===== config.mk =====
export PLATFORM = ihp-sg13g2
export DESIGN_NAME = sa_aw_arbiter
export DESIGN_NICKNAME = d
export VERILOG_FILES = /design/src/rtl/sa_aw_arbiter_pkg.sv /design/src/rtl/sa_aw_arbiter_rr_arbiter.sv /design/src/rtl/sa_aw_arbiter.sv
export SDC_FILE = /design/constraint.sdc
export NUM_CORES = 1
export LEC_CHECK = 0
export BUFFER_PORTS_ARGS = -buffer_cell sg13g2_buf_2
export CAP_MARGIN = 20
export CORE_MARGIN = 20
export CORE_UTILIZATION = 48
export CTS_CLUSTER_DIAMETER = 150
export CTS_CLUSTER_SIZE = 5
export DETAILED_ROUTE_END_ITERATION = 8
export PLACE_DENSITY_LB_ADDON = 0.12
export SLEW_MARGIN = 5
export SYNTH_ARGS = -nofsm -noshare
export SYNTH_HDL_FRONTEND = slang
export SYNTH_SLANG_ARGS = --single-unit
export TNS_END_PERCENT = 30

===== constraint.sdc =====
create_clock -name ACLK_i -period 3.2 [get_ports ACLK_i]
set_clock_uncertainty 0.05 [all_clocks]
set_input_delay 0 -clock ACLK_i [delete_from_list [all_inputs] [get_ports ACLK_i]]
set_output_delay 0 -clock ACLK_i [all_outputs]
set_load 0.1 [all_outputs]

===== src/rtl/sa_aw_arbiter_pkg.sv =====
// Shared interconnect package for the AW-channel arbiter.
// Holds the arbiter FSM state encoding. Widths stay module parameters.
package sa_aw_arbiter_pkg;

    // IDLE: slave-side output slot empty.
    // BUSY: slot holds one request, s_AWVALID_o asserted.
    typedef enum logic {
        AW_IDLE = 1'b0,
        AW_BUSY = 1'b1
    } aw_state_e;

endpackage : sa_aw_arbiter_pkg


===== src/rtl/sa_aw_arbiter_rr_arbiter.sv =====
// rr_arbiter: purely combinational round-robin selector.
//   req         in   N        request vector
//   last_grant  in   ID_W     index granted most recently
//   grant_idx   out  ID_W     winning index (valid when grant_vld)
//   grant_vld   out  1        at least one request present
// The search starts at last_grant+1 and wraps at N-1 -> 0. The scan is split
// into "above last_grant" and "at/below last_grant" halves so no modulo is
// needed and an out-of-range index can never be produced for non-power-of-2 N.
module rr_arbiter #(
    parameter int N    = 3,
    parameter int ID_W = $clog2(N)
) (
    input  logic [N-1:0]    req,
    input  logic [ID_W-1:0] last_grant,
    output logic [ID_W-1:0] grant_idx,
    output logic            grant_vld
);

    logic            hi_vld;
    logic            lo_vld;
    logic [ID_W-1:0] hi_idx;
    logic [ID_W-1:0] lo_idx;

    always_comb begin
        hi_vld = 1'b0;
        lo_vld = 1'b0;
        hi_idx = '0;
        lo_idx = '0;
        // Descending scan: the last hit in each half is its lowest index.
        for (int i = N - 1; i >= 0; i--) begin
            if (req[i]) begin
                if (i > int'(last_grant)) begin
                    hi_vld = 1'b1;
                    hi_idx = ID_W'(i);
                end else begin
                    lo_vld = 1'b1;
                    lo_idx = ID_W'(i);
                end
            end
        end
        grant_vld = hi_vld | lo_vld;
        grant_idx = hi_vld ? hi_idx : lo_idx;
    end

endmodule : rr_arbiter


===== src/rtl/sa_aw_arbiter.sv =====
// sa_aw_arbiter: per-slave AW-channel arbiter between MST_AMT dispatchers.
// Ports:
//   ACLK_i, ARESET_i            clock, async active-high reset
//   dsp_AWADDR_i / dsp_AWLEN_i  packed per-master address / AxLEN
//   dsp_AWVALID_i, dsp_slv_sel_i per-master valid and "targets this slave"
//   dsp_AWREADY_o               per-master accept (one-hot or zero, combinational)
//   s_AWADDR_o/s_AWLEN_o/s_AWVALID_o, s_AWREADY_i  registered slave AW channel
//   AW_stall_i                  order FIFO full, blocks new grants
//   AW_mst_id_o/AW_AxLEN_o/AW_fifo_order_wr_en_o   order-FIFO push, same cycle as grant
// A grant loads the single output slot on the next edge; a grant may overlap
// a slave handshake so requests stream back-to-back without a bubble.
module sa_aw_arbiter
    import sa_aw_arbiter_pkg::*;
#(
    parameter int MST_AMT          = 3,
    parameter int MST_ID_W         = $clog2(MST_AMT),
    parameter int ADDR_WIDTH       = 32,
    parameter int TRANS_DATA_LEN_W = 3
) (
    input  logic                                  ACLK_i,
    input  logic                                  ARESET_i,
    input  logic [ADDR_WIDTH*MST_AMT-1:0]         dsp_AWADDR_i,
    input  logic [TRANS_DATA_LEN_W*MST_AMT-1:0]   dsp_AWLEN_i,
    input  logic [MST_AMT-1:0]                    dsp_AWVALID_i,
    input  logic [MST_AMT-1:0]                    dsp_slv_sel_i,
    output logic [MST_AMT-1:0]                    dsp_AWREADY_o,
    output logic [ADDR_WIDTH-1:0]                 s_AWADDR_o,
    output logic [TRANS_DATA_LEN_W-1:0]           s_AWLEN_o,
    output logic                                  s_AWVALID_o,
    input  logic                                  s_AWREADY_i,
    input  logic                                  AW_stall_i,
    output logic [MST_ID_W-1:0]                   AW_mst_id_o,
    output logic [TRANS_DATA_LEN_W-1:0]           AW_AxLEN_o,
    output logic                                  AW_fifo_order_wr_en_o
);

    // Unpacked per-master views of the flat request buses.
    logic [ADDR_WIDTH-1:0]       mst_addr [MST_AMT];
    logic [TRANS_DATA_LEN_W-1:0] mst_len  [MST_AMT];

    for (genvar k = 0; k < MST_AMT; k++) begin : g_unpack
        assign mst_addr[k] = dsp_AWADDR_i[ADDR_WIDTH*(k+1)-1 -: ADDR_WIDTH];
        assign mst_len[k]  = dsp_AWLEN_i[TRANS_DATA_LEN_W*(k+1)-1 -: TRANS_DATA_LEN_W];
    end

    aw_state_e           state;
    aw_state_e           state_nxt;
    logic [MST_ID_W-1:0] last_grant;
    logic [MST_AMT-1:0]  eligible;
    logic [MST_ID_W-1:0] rr_idx;
    logic                rr_vld;
    logic                slot_free;
    logic                grant;

    assign eligible = dsp_AWVALID_i & dsp_slv_sel_i;

    rr_arbiter #(
        .N    (MST_AMT),
        .ID_W (MST_ID_W)
    ) u_rr (
        .req        (eligible),
        .last_grant (last_grant),
        .grant_idx  (rr_idx),
        .grant_vld  (rr_vld)
    );

    // The slot can take a new request when empty or when its current
    // occupant is handed to the slave this very cycle.
    assign slot_free = (state == AW_IDLE) || (s_AWVALID_o && s_AWREADY_i);

    // ARESET_i gates the grant combinationally so nothing leaks out while
    // reset is held, independent of the inputs.
    assign grant = rr_vld && slot_free && !AW_stall_i && !ARESET_i;

    // Slot valid is a direct decode of the registered state.
    assign s_AWVALID_o = (state == AW_BUSY);

    always_ff @(posedge ACLK_i or posedge ARESET_i) begin
        if (ARESET_i) begin
            state <= AW_IDLE;
        end else begin
            state <= state_nxt;
        end
    end

    always_comb begin
        state_nxt             = state;
        dsp_AWREADY_o         = '0;
        AW_fifo_order_wr_en_o = grant;
        AW_mst_id_o           = rr_idx;
        AW_AxLEN_o            = mst_len[rr_idx];
        if (grant) begin
            dsp_AWREADY_o[rr_idx] = 1'b1;
        end
        unique case (state)
            AW_IDLE: begin
                if (grant) state_nxt = AW_BUSY;
            end
            AW_BUSY: begin
                // A grant refills the slot; a bare handshake empties it.
                if (!grant && s_AWREADY_i) state_nxt = AW_IDLE;
            end
            default: state_nxt = AW_IDLE;
        endcase
    end

    // Slot payload and round-robin pointer. Payload only changes on a grant,
    // which keeps it stable while the slave is back-pressuring.
    always_ff @(posedge ACLK_i or posedge ARESET_i) begin
        if (ARESET_i) begin
            s_AWADDR_o <= '0;
            s_AWLEN_o  <= '0;
            last_grant <= MST_ID_W'(MST_AMT - 1);
        end else if (grant) begin
            s_AWADDR_o <= mst_addr[rr_idx];
            s_AWLEN_o  <= mst_len[rr_idx];
            last_grant <= rr_idx;
        end
    end

endmodule : sa_aw_arbiter

---- Word level (Yosys, flattened, before mapping) ----
Index checks and enable logic that the tools add are counted.
word-level totals
  input bits .............................. 115
  register bits after elaboration ......... 38
cells by class
  reduce and logical (&&, ||, !) cells .... 10
  $lt $le $gt $ge ......................... 5
  mux-type cells .......................... 31
  bitwise operators ....................... 4
operator list
  operator                                                       count
  binary-select mux 32 bit (select 2 bit)                        1
  2-to-1 mux 32 bit                                              2
  2-to-1 mux 2 bit                                               10
  2-to-1 mux 1 bit                                               12
  2-to-1 mux 3 bit                                               3
  binary-select mux 3 bit (select 2 bit)                         1
  logical AND 1 bit                                              6
  bitwise AND 3 bit                                              1
  >= comparator 3 bit (second input constant)                    1
  zero test 1 bit                                                3
  < comparator 2 x 3 -> 1 bit (second input constant)            1
  inverter 2 -> 3 bit                                            1
  demux 1 bit (select 2 bit)                                     1
  >= comparator 2 x 1 -> 1 bit (second input constant)           1
  greater-than comparator 1 x 2 -> 1 bit (first input constant)  1
  greater-than comparator 2 bit (first input constant)           1
  case mux 1 bit (2 select lines)                                1
  logical OR 1 bit                                               1
  inverter 1 bit                                                 1
  OR 1 bit                                                       1

---- Longest topological paths before layout ----
Gate-level depths: netlist of run 1.
  word-level depth ........................ 14
  mapped depth ............................ 8
  mapped depth without buffers ............ 6

---- Cells and area by module ----
Synthesis of run 1 repeated with hierarchy kept, for this count alone.
unflattened totals
  cell total of the unflattened synthesis .. 220
  area, all modules ....................... 4,628.5 um^2
modules (own cells, without submodules)
  module         instances  area each (um^2)  sequential area each (um^2)  cells each
  sa_aw_arbiter  1          4,545.1           1,861.6                      211
  rr_arbiter     1          83.5              0.0                          9

---- Worst setup path after synthesis of run 1 ----
OpenSTA, ideal clock, no wires.
  kind .................................... register -> register
  start ................................... reg state (netlist: s_AWVALID_o)
  end ..................................... reg last_grant[0]
  path buffers ............................ 1
  clock period less this slack ............ 1.904 ns
  stages on the path, launching flop included .. 7
  path slack .............................. 1.296 ns
  library setup time ...................... 0.126 ns
  arrival time ............................ 1.728 ns
  path through ............................ dfrbpq_1 nor2b_1 nor3_1 nand2_1 buf_2 nor2_1 a21o_1
between the ends
  word-level cells in the longest chain between the ends .. 5
RTL lines
  element                                              RTL line              text
  from (decl)                                          sa_aw_arbiter.sv:46   aw_state_e state;
  from (signal assigned)                               sa_aw_arbiter.sv:82   state <= state_nxt;
  logical AND 1 bit or inverter 1 bit (tied branches)  --
  logical OR 1 bit *                                   sa_aw_arbiter.sv:69   assign slot_free = (state == AW_IDLE) || (s_AWVALID_o && s_AWREADY_i);
  logical AND 1 bit * (3 in series)                    sa_aw_arbiter.sv:73   assign grant = rr_vld && slot_free && !AW_stall_i && !ARESET_i;
  to (signal assigned)                                 sa_aw_arbiter.sv:113  last_grant <= MST_ID_W'(MST_AMT - 1);
  to (signal assigned)                                 sa_aw_arbiter.sv:117  last_grant <= rr_idx;
  to (decl)                                            sa_aw_arbiter.sv:48   logic [MST_ID_W-1:0] last_grant;
Mark *: on every way between the ends. The rest lies on a longest branch, timed or not.
A chain may end at the register's enable or synchronous reset.

---- Worst setup path after layout of run 1 ----
  start ................................... in s_AWREADY_i
  end ..................................... reg s_AWADDR_o[16]
between the ends
  word-level cells in the longest chain between the ends .. 5
RTL lines
  element                          RTL line              text
  from (decl)                      sa_aw_arbiter.sv:30   input logic s_AWREADY_i,
  logical AND 1 bit                sa_aw_arbiter.sv:69
  logical OR 1 bit                 sa_aw_arbiter.sv:69
  logical AND 1 bit (3 in series)  sa_aw_arbiter.sv:73
  to (signal assigned)             sa_aw_arbiter.sv:115  s_AWADDR_o <= mst_addr[rr_idx];
  to (decl)                        sa_aw_arbiter.sv:27   output logic [ADDR_WIDTH-1:0] s_AWADDR_o,
No other way between the ends.

==> flow_summary.toml, run 1 <==
[outcome]
run_status = "complete, no violations"

[logic_synthesis]
number_of_synthesis_warnings = 1
synthDistinctLibCells = 26
synth.largest_area_cell = "sg13g2_dfrbpq_1"
complex_gate_fraction_of_the_synthesized_area = 0.292
ys_seq_area_frac = 0.472
dominant_combinational_cell_family_by_area_after_synthesis = "compound AO/OA/AOI/OAI gates"
synthesis.nets = 374
netlist.area_leader.share = 0.472
syn_area_per_cell_um2 = 15.2
post_synth_main_area_contributors = "sg13g2_dfrbpq_1 (47%), sg13g2_o21ai_1 (17%), sg13g2_nand2_1 (7.0%)"
ys.flop_type = "sg13g2_dfrbpq_1"
synth_simple_gate_area_share = 0.173
netlist_instances = 259
number_of_synthesized_register_bits = 38
synth-xor-area-share = 0
muxShareOfSynthArea = 0.00920
synthesis.area_um2 = 3950

[setup_path]
required_worst_endpoint_ps = 3260
critical_path_buf_inv_count = 6
arr_time_crit_path_ps = 2010
worstPathMaxFanout = 8
timing.critical_path.slowest_stage_cell = "sg13g2_dlygate4sd3_1"
critical_path.startpoint_type = "primary input"
worst_setup_path_category = "primary input to flop"
critical_path.endpoint_type = "flop"
path_cells = "dlygate4sd3_1, buf_2, nor2b_1, nor3_1, nand2_1, inv_2, buf_1, buf_1, o21ai_1, a22oi_1, dlygate4sd3_1"
timing.critical_path.slowest_cell_delay_ps = 400
cpLargestDelayFamily = "buffers and inverters"
startpoint = "s_AWREADY_i"
rr_startpoint = "s_AWVALID_o$_DFF_PP0_"

[pwr]
power.net_switching_mw = 0.765
power.share.clock = 0.111
combPwrFrac = 0.462
power_switching_share = 0.393
p_seq_frac = 0.427
cell_internal_pwr_mw = 1.18
fin_total_pwr_mw = 1.95
power.static_leakage_nw = 139
power-per-cell-area_nw_per_um2 = 293
vdd.ir_drop.worst_mv = 5.65

[floorplan]
top_level_ports = 160
die_area_um2 = 17100
design.core.area_um2 = 7850
num_rows = 23
die_height_um = 131
floorplan.initialDensity = 0.503
tapCellCount = 0
die_x_um = 131

[cells_and_area]
finish.cell_count_without_fillers = 507
mostFrequentLayoutCells = "sg13g2_buf_2 (159), sg13g2_o21ai_1 (72), sg13g2_dlygate4sd3_1 (65), sg13g2_nand2_1 (38), sg13g2_dfrbpq_1 (38)"
drive_above_1_share = 0.345
layout.cells.most_common = "sg13g2_buf_2"
finalNetCount = 622
antenna_cells = 0
syn_to_final_growth_pct = 68.5

[sta]
final.period_utilization = 0.608
finalHoldViolations = 0
setup_slack_ps = 1250
clock.fmax_mhz = 514
fanout_violations = 0
rsz_0062_raised_after_global_routing = "false"
setup_total_negative_slack_ps = 0
hold_ws_ps = 2.08
transition_time_at_the_pin_with_the_least_slew_margin_ps = 326
relSlewSlack = 0.870
final.min_clock_period_ps = 1950
final-setup-viol-count = 0
final_report_max_slew_violation_count = 0

[global_routing]
grt_pass1_wl_um = 22200
first_global_vias = 2996
grt_antenna_before_repair = 0
grt_start_max_net_pins = 9
grt_overflow_total = 0
grt_use_total = 0.119

[cts]
cts_buffers = 9
number_of_sinks_on_the_clock_net = 38
h_tree_depth = 3
cts.reportedPaths.clkPinSlew_ps = 40
root_buffer = "sg13g2_buf_4"
cts_buffer_depth = 2
post_cts_resize_count = 0
cts_tree = "built"
worst_skew_pair.late_latency_ps = 230

[detailed_routing]
detail_route.first_pass.iterations = 4
detailed_route_drc_error_count = 0
first_iter_violations = 216
routed_wl_um = 15100
route.vias.total = 3098
antenna_violating_nets_post_route = 0
vias_per_cell = 6.11
post_drt_wl_per_cell_um = 29.7

[worst_hold_path]
startpoint_of_the_most_critical_hold_path = "dsp_AWADDR_i[32]"
hp-class = "primary input to flop"

[place]
gp_congestion = 0.600
place.detailed.instances = 431
detailedPlacementHpwl_um = 10700
io_buffer_count = 159
pre_cts_ws_ps = 1750

[flow_run]
max-cap-violations = 0
-- cells in the mapped netlist (5+ instances only) --
| library cell | n |
|---|---|
| sg13g2_a21oi_1 | 7 |
| sg13g2_a221oi_1 | 15 |
| sg13g2_a22oi_1 | 19 |
| sg13g2_buf_1 | 6 |
| sg13g2_buf_2 | 9 |
| sg13g2_dfrbpq_1 | 38 |
| sg13g2_inv_1 | 5 |
| sg13g2_nand2_1 | 38 |
| sg13g2_o21ai_1 | 72 |
| sg13g2_or2_1 | 17 |
-- sequential cells by signal, summed over array words and instances (netlist names) --
| name | count |
|---|---|
| last_grant | 2 |
| s_AWADDR_o | 32 |
| s_AWLEN_o | 3 |
| s_AWVALID_o | 1 |
-- power groups by stage --
stage / combinational [mW] / clock [mW] / sequential (mW)
2_1_floorplan: 0.178 / 0 / 1.22
3_3_place_gp: 0.744 / 0 / 0.832
3_5_place_dp: 0.750 / 0 / 0.836
4_1_cts: 0.881 / 0.215 / 0.829
5_1_grt: 0.935 / 0.236 / 0.838
6_report: 0.900 / 0.216 / 0.832
-- path summary, 6_finish.rpt --
check / slack, ps / endpoint / cells after the start
max reg2reg: 1260 / s_AWADDR_o[16]$_DFFE_PP0P_ / 9
min in group asynchronous: 20 / s_AWADDR_o[25]$_DFFE_PP0P_ / 2
max: 1250 / s_AWADDR_o[16]$_DFFE_PP0P_ / 11
min: 2 / s_AWADDR_o[0]$_DFFE_PP0P_ / 3
min reg2reg: 250 / s_AWADDR_o[1]$_DFFE_PP0P_ / 2
max in group asynchronous: 2580 / s_AWLEN_o[2]$_DFFE_PP0P_ / 4
-- repair_timing --
item	in CTS	in global routing
hold buffers	64	1
endpoints found under the hold margin	34	1
setup buffers	0	0
-- stage by stage --
step / util / cell area (um2)
after floorplan: - / 3950
after global placement: 0.694 / 5450
after detailed placement: 0.694 / 5450
after CTS: 0.845 / 6630
after global routing: 0.847 / 6650
final: 0.847 / 6650
-- worst register-to-register path: cells and delay by family (launching register included) --
family	cells	stage delay [ps]
buffers and inverters	4	990
flip-flops	1	180
AND/OR/NAND/NOR	3	400
AO/OA/AOI/OAI	2	200
-- routing by layer --
| metal | up-vias | GRT usage | wire length (um) |
|---|---|---|---|
| Metal1 | 1468 | - | - |
| Metal2 | 1466 | 0.334 | 8430 |
| Metal5 | - | 0 | 0 |
| Metal3 | 164 | 0.160 | 5750 |
| Metal4 | 0 | 0.00658 | 878 |
-- kinds of logic (layout without fill, tap and decap cells) --
| logic type | after synthesis | in the layout |
|---|---|---|
| flops | 38 | 38 |
| buf+inv | 25 | 273 |
| compound gates | 114 | 114 |
| mux | 2 | 2 |
| simple gates | 80 | 80 |
-- layout make-up --
| type | instances | area (um2) |
|---|---|---|
| repair buffers | 255 | 2730 |
| multi-input cells | 196 | 1870 |
| flip-flops and latches | 38 | 1860 |
| fillers | 305 | 1200 |
| clock buffers | 9 | 131 |
| inverters | 7 | 41.7 |
| clock inverters | 2 | 10.9 |
Power figures use the tool's default switching activity.
==> run 2, diff against run 1 <==
Settings changed: CORE_UTILIZATION 48 to 44.
Clock period 3.2 ns to 1.8 ns, I/O delays scaled along.
==> run 2 against run 1 <==
  * Via count decreased by 3.3%
  * Utilization is 5.9 points lower
  * Combinational power up 78%
  * Non-clock buffer count grew 4
  * Count of clock-buffer cells in the layout unchanged
  * Setup slack got worse by 1100 ps
  * Wire length fell by 0.86%
  * Final cell count grew 0.79%
  * Clock power rose by 81%
  * Worst hold slack better by 8.3 ps
  * Sequential cell count is the same
  * Critical endpoint is now s_AWADDR_o[20]$_DFFE_PP0P_
==> flow_summary.toml, run 2 (synthesized netlist as in run 1, its figures left out) <==
[place]
placed_cell_area_um2 = 5490
detailedPlacementHpwl_um = 10700
gp_congestion = 0.561
io_buffer_count = 159
place.detailed.instances = 431

[global_routing]
grt_antenna_before_repair = 0
grt_overflow_total = 0
grt_use_total = 0.109
grt_pass1_wl_um = 21300
first_global_vias = 2973
grt_start_max_net_pins = 9

[setup_path]
worstPathMaxFanout = 8
path_common_cell = "sg13g2_o21ai_1"
number_of_cells_on_the_critical_path = 6
worst_setup_path_category = "flop to flop"
cpLargestDelayFamily = "buffers and inverters"
required_worst_endpoint_ps = 1850
arr_time_crit_path_ps = 1730
critical_path_buf_inv_count = 2
r2r.worst_path.cells = 6
critical_path.startpoint_type = "flop"
timing.critical_path.slowest_cell_delay_ps = 390
path_cells = "and3_1, a22oi_1, buf_1, o21ai_1, o21ai_1, dlygate4sd3_1"
critical_path.endpoint_type = "flop"
worst_setup_slack_for_register_to_register_paths_ps = 120
timing.critical_path.slowest_stage_cell = "sg13g2_dlygate4sd3_1"

[cells_and_area]
multiInputGateArea_um2 = 1880
sequential_cell_area_um2 = 1860
drive_above_1_share = 0.350
finalNetCount = 626
largest-register = "s_AWADDR_o"
largest_reg_flops = 32
reg_top3 = "s_AWADDR_o (32), s_AWLEN_o (3), last_grant (2)"
layout.filler_cells = 387
post_layout_inst_area_um2 = 6730
syn_to_final_growth_pct = 70.5
antenna_cells = 0
mostFrequentLayoutCells = "sg13g2_buf_2 (159), sg13g2_o21ai_1 (72), sg13g2_dlygate4sd3_1 (65), sg13g2_dfrbpq_1 (38), sg13g2_nand2_1 (37)"
layout.cells.most_common = "sg13g2_buf_2"
finish.cell_count_without_fillers = 511

[sta]
relSlewSlack = 0.818
rsz_0062_raised_after_global_routing = "true"
fanout_violations = 0
clock.fmax_mhz = 595
hold_ws_ps = 10.3
finalHoldViolations = 0
final_report_max_slew_violation_count = 0
transition_time_at_the_pin_with_the_least_slew_margin_ps = 456
final.period_utilization = 0.934
setup_total_negative_slack_ps = 0
final.min_clock_period_ps = 1680
final-setup-viol-count = 0

[cts]
root_buffer = "sg13g2_buf_4"
cts_buffers = 9
cts.reportedPaths.clkPinSlew_ps = 40
worst_skew_pair.late_latency_ps = 220
h_tree_depth = 3
number_of_sinks_on_the_clock_net = 38
cts_tree = "built"
cts_buffer_depth = 2

[pwr]
fin_total_pwr_mw = 3.47
power-per-cell-area_nw_per_um2 = 515
vdd.ir_drop.worst_mv = 5.76
power.static_leakage_nw = 172

[floorplan]
die_height_um = 135
die_x_um = 135
num_rows = 24
die_area_um2 = 18100
design.core.area_um2 = 8530
floorplan.initialDensity = 0.462
tapCellCount = 0
top_level_ports = 160

[detailed_routing]
first_iter_violations = 227
post_drt_wl_per_cell_um = 29.2
route.vias.total = 2995
detail_route.first_pass.iterations = 4
detailed_route_drc_error_count = 0
antenna_violating_nets_post_route = 0
vias_per_cell = 5.86
routed_wl_um = 14900

[outcome]
run_status = "complete, no violations"

[worst_hold_path]
hp-class = "primary input to flop"
whs_path_depth = 3

[flow_run]
max-cap-violations = 0
-- run 2: cell types whose count changed in the layout (fill, tap and decap cells not counted), sizes merged --
cell  delta
buf      +4
-- run 2: layout make-up --
type                    count  area share
repair buffers            259       0.417
multi-input cells         196       0.280
flip-flops and latches     38       0.277
clock buffers               9      0.0194
inverters                   7     0.00620
clock inverters             2     0.00162
-- run 2: power by group --
group / internal (mW) / switching [mW] / total, mW
Clock: 0.187 / 0.204 / 0.390
Sequential: 1.41 / 0.0738 / 1.48
Combinational: 0.514 / 1.08 / 1.60
-- run 2: final timing paths --
path,start,endpoint
min reg2reg,s_AWADDR_o[1]$_DFFE_PP0P_,s_AWADDR_o[1]$_DFFE_PP0P_
max reg2reg,last_grant[1]$_DFFE_PP1P_,s_AWADDR_o[20]$_DFFE_PP0P_
max,last_grant[1]$_DFFE_PP1P_,s_AWADDR_o[20]$_DFFE_PP0P_
min,dsp_AWADDR_i[33],s_AWADDR_o[1]$_DFFE_PP0P_
min in group asynchronous,ARESET_i,s_AWADDR_o[25]$_DFFE_PP0P_
max in group asynchronous,ARESET_i,s_AWADDR_o[28]$_DFFE_PP0P_
-- run 2: routing by layer --
layer | track usage | wire length [um]
Metal4 | 0.00185 | 705
Metal2 | 0.308 | 8440
Metal3 | 0.146 | 5760
Metal5 | 0 | 21
-- run 2: per-stage QoR --
step           worst slack, ps  utilization
6_report                   119        0.788
5_1_grt                  -20.6        0.788
4_1_cts                   7.41        0.780
3_5_place_dp               393        0.643
3_3_place_gp               410        0.643
2_1_floorplan            -50.7            -
-- run 2: worst register-to-register path, stage delays in order, from the launching register on --
cell and delay [ps]:
sg13g2_dfrbpq_1 230, sg13g2_and3_1 140, sg13g2_a22oi_1 260, sg13g2_buf_1 260, sg13g2_o21ai_1 130, sg13g2_o21ai_1 110
sg13g2_dlygate4sd3_1 390
-- run 2: repair_timing --
item | in CTS | in global routing
endpoints found under the hold margin | 34 | 1
setup buffers | 0 | 4
gates resized for setup | 0 | 2
hold buffers | 63 | 2
endpoints found under the setup margin | 0 | 24
==> run 3, diff against run 2 <==
Settings changed: PLACE_DENSITY from default to 0.82, PLACE_DENSITY_LB_ADDON 0.12 to default, REMOVE_ABC_BUFFERS from default to 1.
==> run 3 against run 2 <==
  * Setup slack worse by 15 ps
  * Non-clock buffer count down 2
  * Power down 1.4%
  * Wire length down 3.4%
  * Sequential power about the same
  * Worst hold slack better by 3.3 ps
==> flow_summary.toml, run 3 (synthesized netlist as in run 1, its figures left out) <==
[outcome]
run_status = "complete, no violations"

[sta]
rsz_0062_raised_after_global_routing = "true"
final.min_clock_period_ps = 1700
finalHoldViolations = 0
relSlewSlack = 0.852
final.period_utilization = 0.942
final_report_max_slew_violation_count = 0
transition_time_at_the_pin_with_the_least_slew_margin_ps = 372
final-setup-viol-count = 0
setup_slack_ps = 104
clock.fmax_mhz = 590
fanout_violations = 0

[cells_and_area]
finalNetCount = 624
reg_top3 = "s_AWADDR_o (32), s_AWLEN_o (3), last_grant (2)"
largest_reg_flops = 32
drive_above_1_share = 0.361
syn_to_final_growth_pct = 68.3
layout.filler_cells = 361
utilization = 0.778
largest-register = "s_AWADDR_o"
layout.cells.most_common = "sg13g2_buf_2"
mostFrequentLayoutCells = "sg13g2_buf_2 (166), sg13g2_o21ai_1 (72), sg13g2_dlygate4sd3_1 (59), sg13g2_nand2_1 (38), sg13g2_dfrbpq_1 (38)"
antenna_cells = 0

[pwr]
power.share.clock = 0.109
power.static_leakage_nw = 183
power.net_switching_mw = 1.34
vdd.ir_drop.worst_mv = 9.98
power-per-cell-area_nw_per_um2 = 515
cell_internal_pwr_mw = 2.08
power_switching_share = 0.392
p_seq_frac = 0.434
combPwrFrac = 0.457

[floorplan]
design.core.area_um2 = 8530
tapCellCount = 0
die_area_um2 = 18100
die_height_um = 135
floorplan.initialDensity = 0.462
top_level_ports = 160
num_rows = 24
die_x_um = 135

[global_routing]
grt_overflow_total = 0
grt_pass1_wl_um = 20300
grt_use_total = 0.104
first_global_vias = 2890
grt_antenna_before_repair = 0
grt_start_max_net_pins = 9

[setup_path]
worst_setup_path_category = "flop to flop"
arr_time_crit_path_ps = 1750
critical_path.endpoint_type = "flop"
required_worst_endpoint_ps = 1850
worstPathMaxFanout = 8
critical_path.startpoint_type = "flop"

[cts]
number_of_sinks_on_the_clock_net = 38
cts_buffer_depth = 2
cts_tree = "built"
cts_buffers = 9
h_tree_depth = 3
cts.reportedPaths.clkPinSlew_ps = 40
worst_skew_pair.late_latency_ps = 220
root_buffer = "sg13g2_buf_4"

[flow_run]
max-cap-violations = 0

[detailed_routing]
route.vias.total = 2954
dr_wl_metal4_um = 705
maxUsedRoutingLayer = "Metal4"
first_iter_violations = 200
wire_length_on_metal3_um = 5810
antenna_violating_nets_post_route = 0
route.layer.metal2.wl_um = 7910
vias_per_cell = 5.80
post_drt_wl_per_cell_um = 28.3
routed_wl_um = 14400
detail_route.first_pass.iterations = 4
detailed_route_drc_error_count = 0

[worst_hold_path]
hp-class = "primary input to flop"

[place]
pre_cts_ws_ps = 386
gp_congestion = 0.580
io_buffer_count = 159
detailedPlacementHpwl_um = 10700
run 3: per-stage QoR:
stage	area (um2)	total power [mW]	hold WS (ps)	setup TNS (ps)	cells
2_1_floorplan	3780	2.46	80.1	-16400	241
3_3_place_gp	5470	2.81	167	0	434
3_5_place_dp	5470	2.83	165	0	434
4_1_cts	6580	3.39	4.67	0	504
5_1_grt	6640	3.52	5.05	-30.6	509
6_report	6640	3.42	13.7	0	509
run 3: area by class of cell:
class,count,area [um2],area share
Clock buffer,9,131,0.0197
Clock inverter,2,10.9,0.00164
Inverter,7,41.7,0.00628
Multi-Input combinational cell,196,1880,0.283
Sequential cell,38,1860,0.280
Timing Repair Buffer,257,2720,0.409
run 3: path summary, 6_finish.rpt:
kind                                            startpoint                    endpoint  slack [ps]  cells past startpoint
worst min-delay path                      dsp_AWADDR_i[38]   s_AWADDR_o[6]$_DFFE_PP0P_          10                      3
worst min register to register  s_AWADDR_o[12]$_DFFE_PP0P_  s_AWADDR_o[12]$_DFFE_PP0P_         240                      2
max in group asynchronous                         ARESET_i   s_AWADDR_o[9]$_DFFE_PP0P_        1190                      4
worst max-delay path             last_grant[1]$_DFFE_PP1P_  s_AWADDR_o[21]$_DFFE_PP0P_         100                      8
worst max register to register   last_grant[1]$_DFFE_PP1P_  s_AWADDR_o[21]$_DFFE_PP0P_         100                      8
min in group asynchronous                         ARESET_i       s_AWVALID_o$_DFF_PP0_          50                      2
run 3: worst max-delay path, stage by stage, from the launching register on:
cell and delay [ps]:
sg13g2_dfrbpq_1 240, sg13g2_and3_1 190, sg13g2_nor3_2 80, sg13g2_nor2_2 150, sg13g2_buf_2 160, sg13g2_buf_1 170
sg13g2_o21ai_1 90, sg13g2_a22oi_1 70, sg13g2_dlygate4sd3_1 380
run 3: power groups by stage:
stage / registers [mW] / logic (mW) / clock network [mW]
after floorplan: 2.16 / 0.298 / 0
after global placement: 1.49 / 1.32 / 0
after detailed placement: 1.49 / 1.34 / 0
after CTS: 1.48 / 1.53 / 0.376
after global routing: 1.50 / 1.62 / 0.403
final: 1.48 / 1.56 / 0.372
run 3: per-layer routing:
metal / up-vias / GRT usage
Metal5: - / 0
Metal4: 0 / 0.00344
Metal3: 130 / 0.146
Metal2: 1353 / 0.283
Metal1: 1471 / -
run 3: repair_timing:
item                       4_1_cts  5_1_grt
hold buffers                    59        0
gates resized for setup          0        6
hold endpoints to repair        33        0
setup buffers                    0        5
setup endpoints to repair        0       11
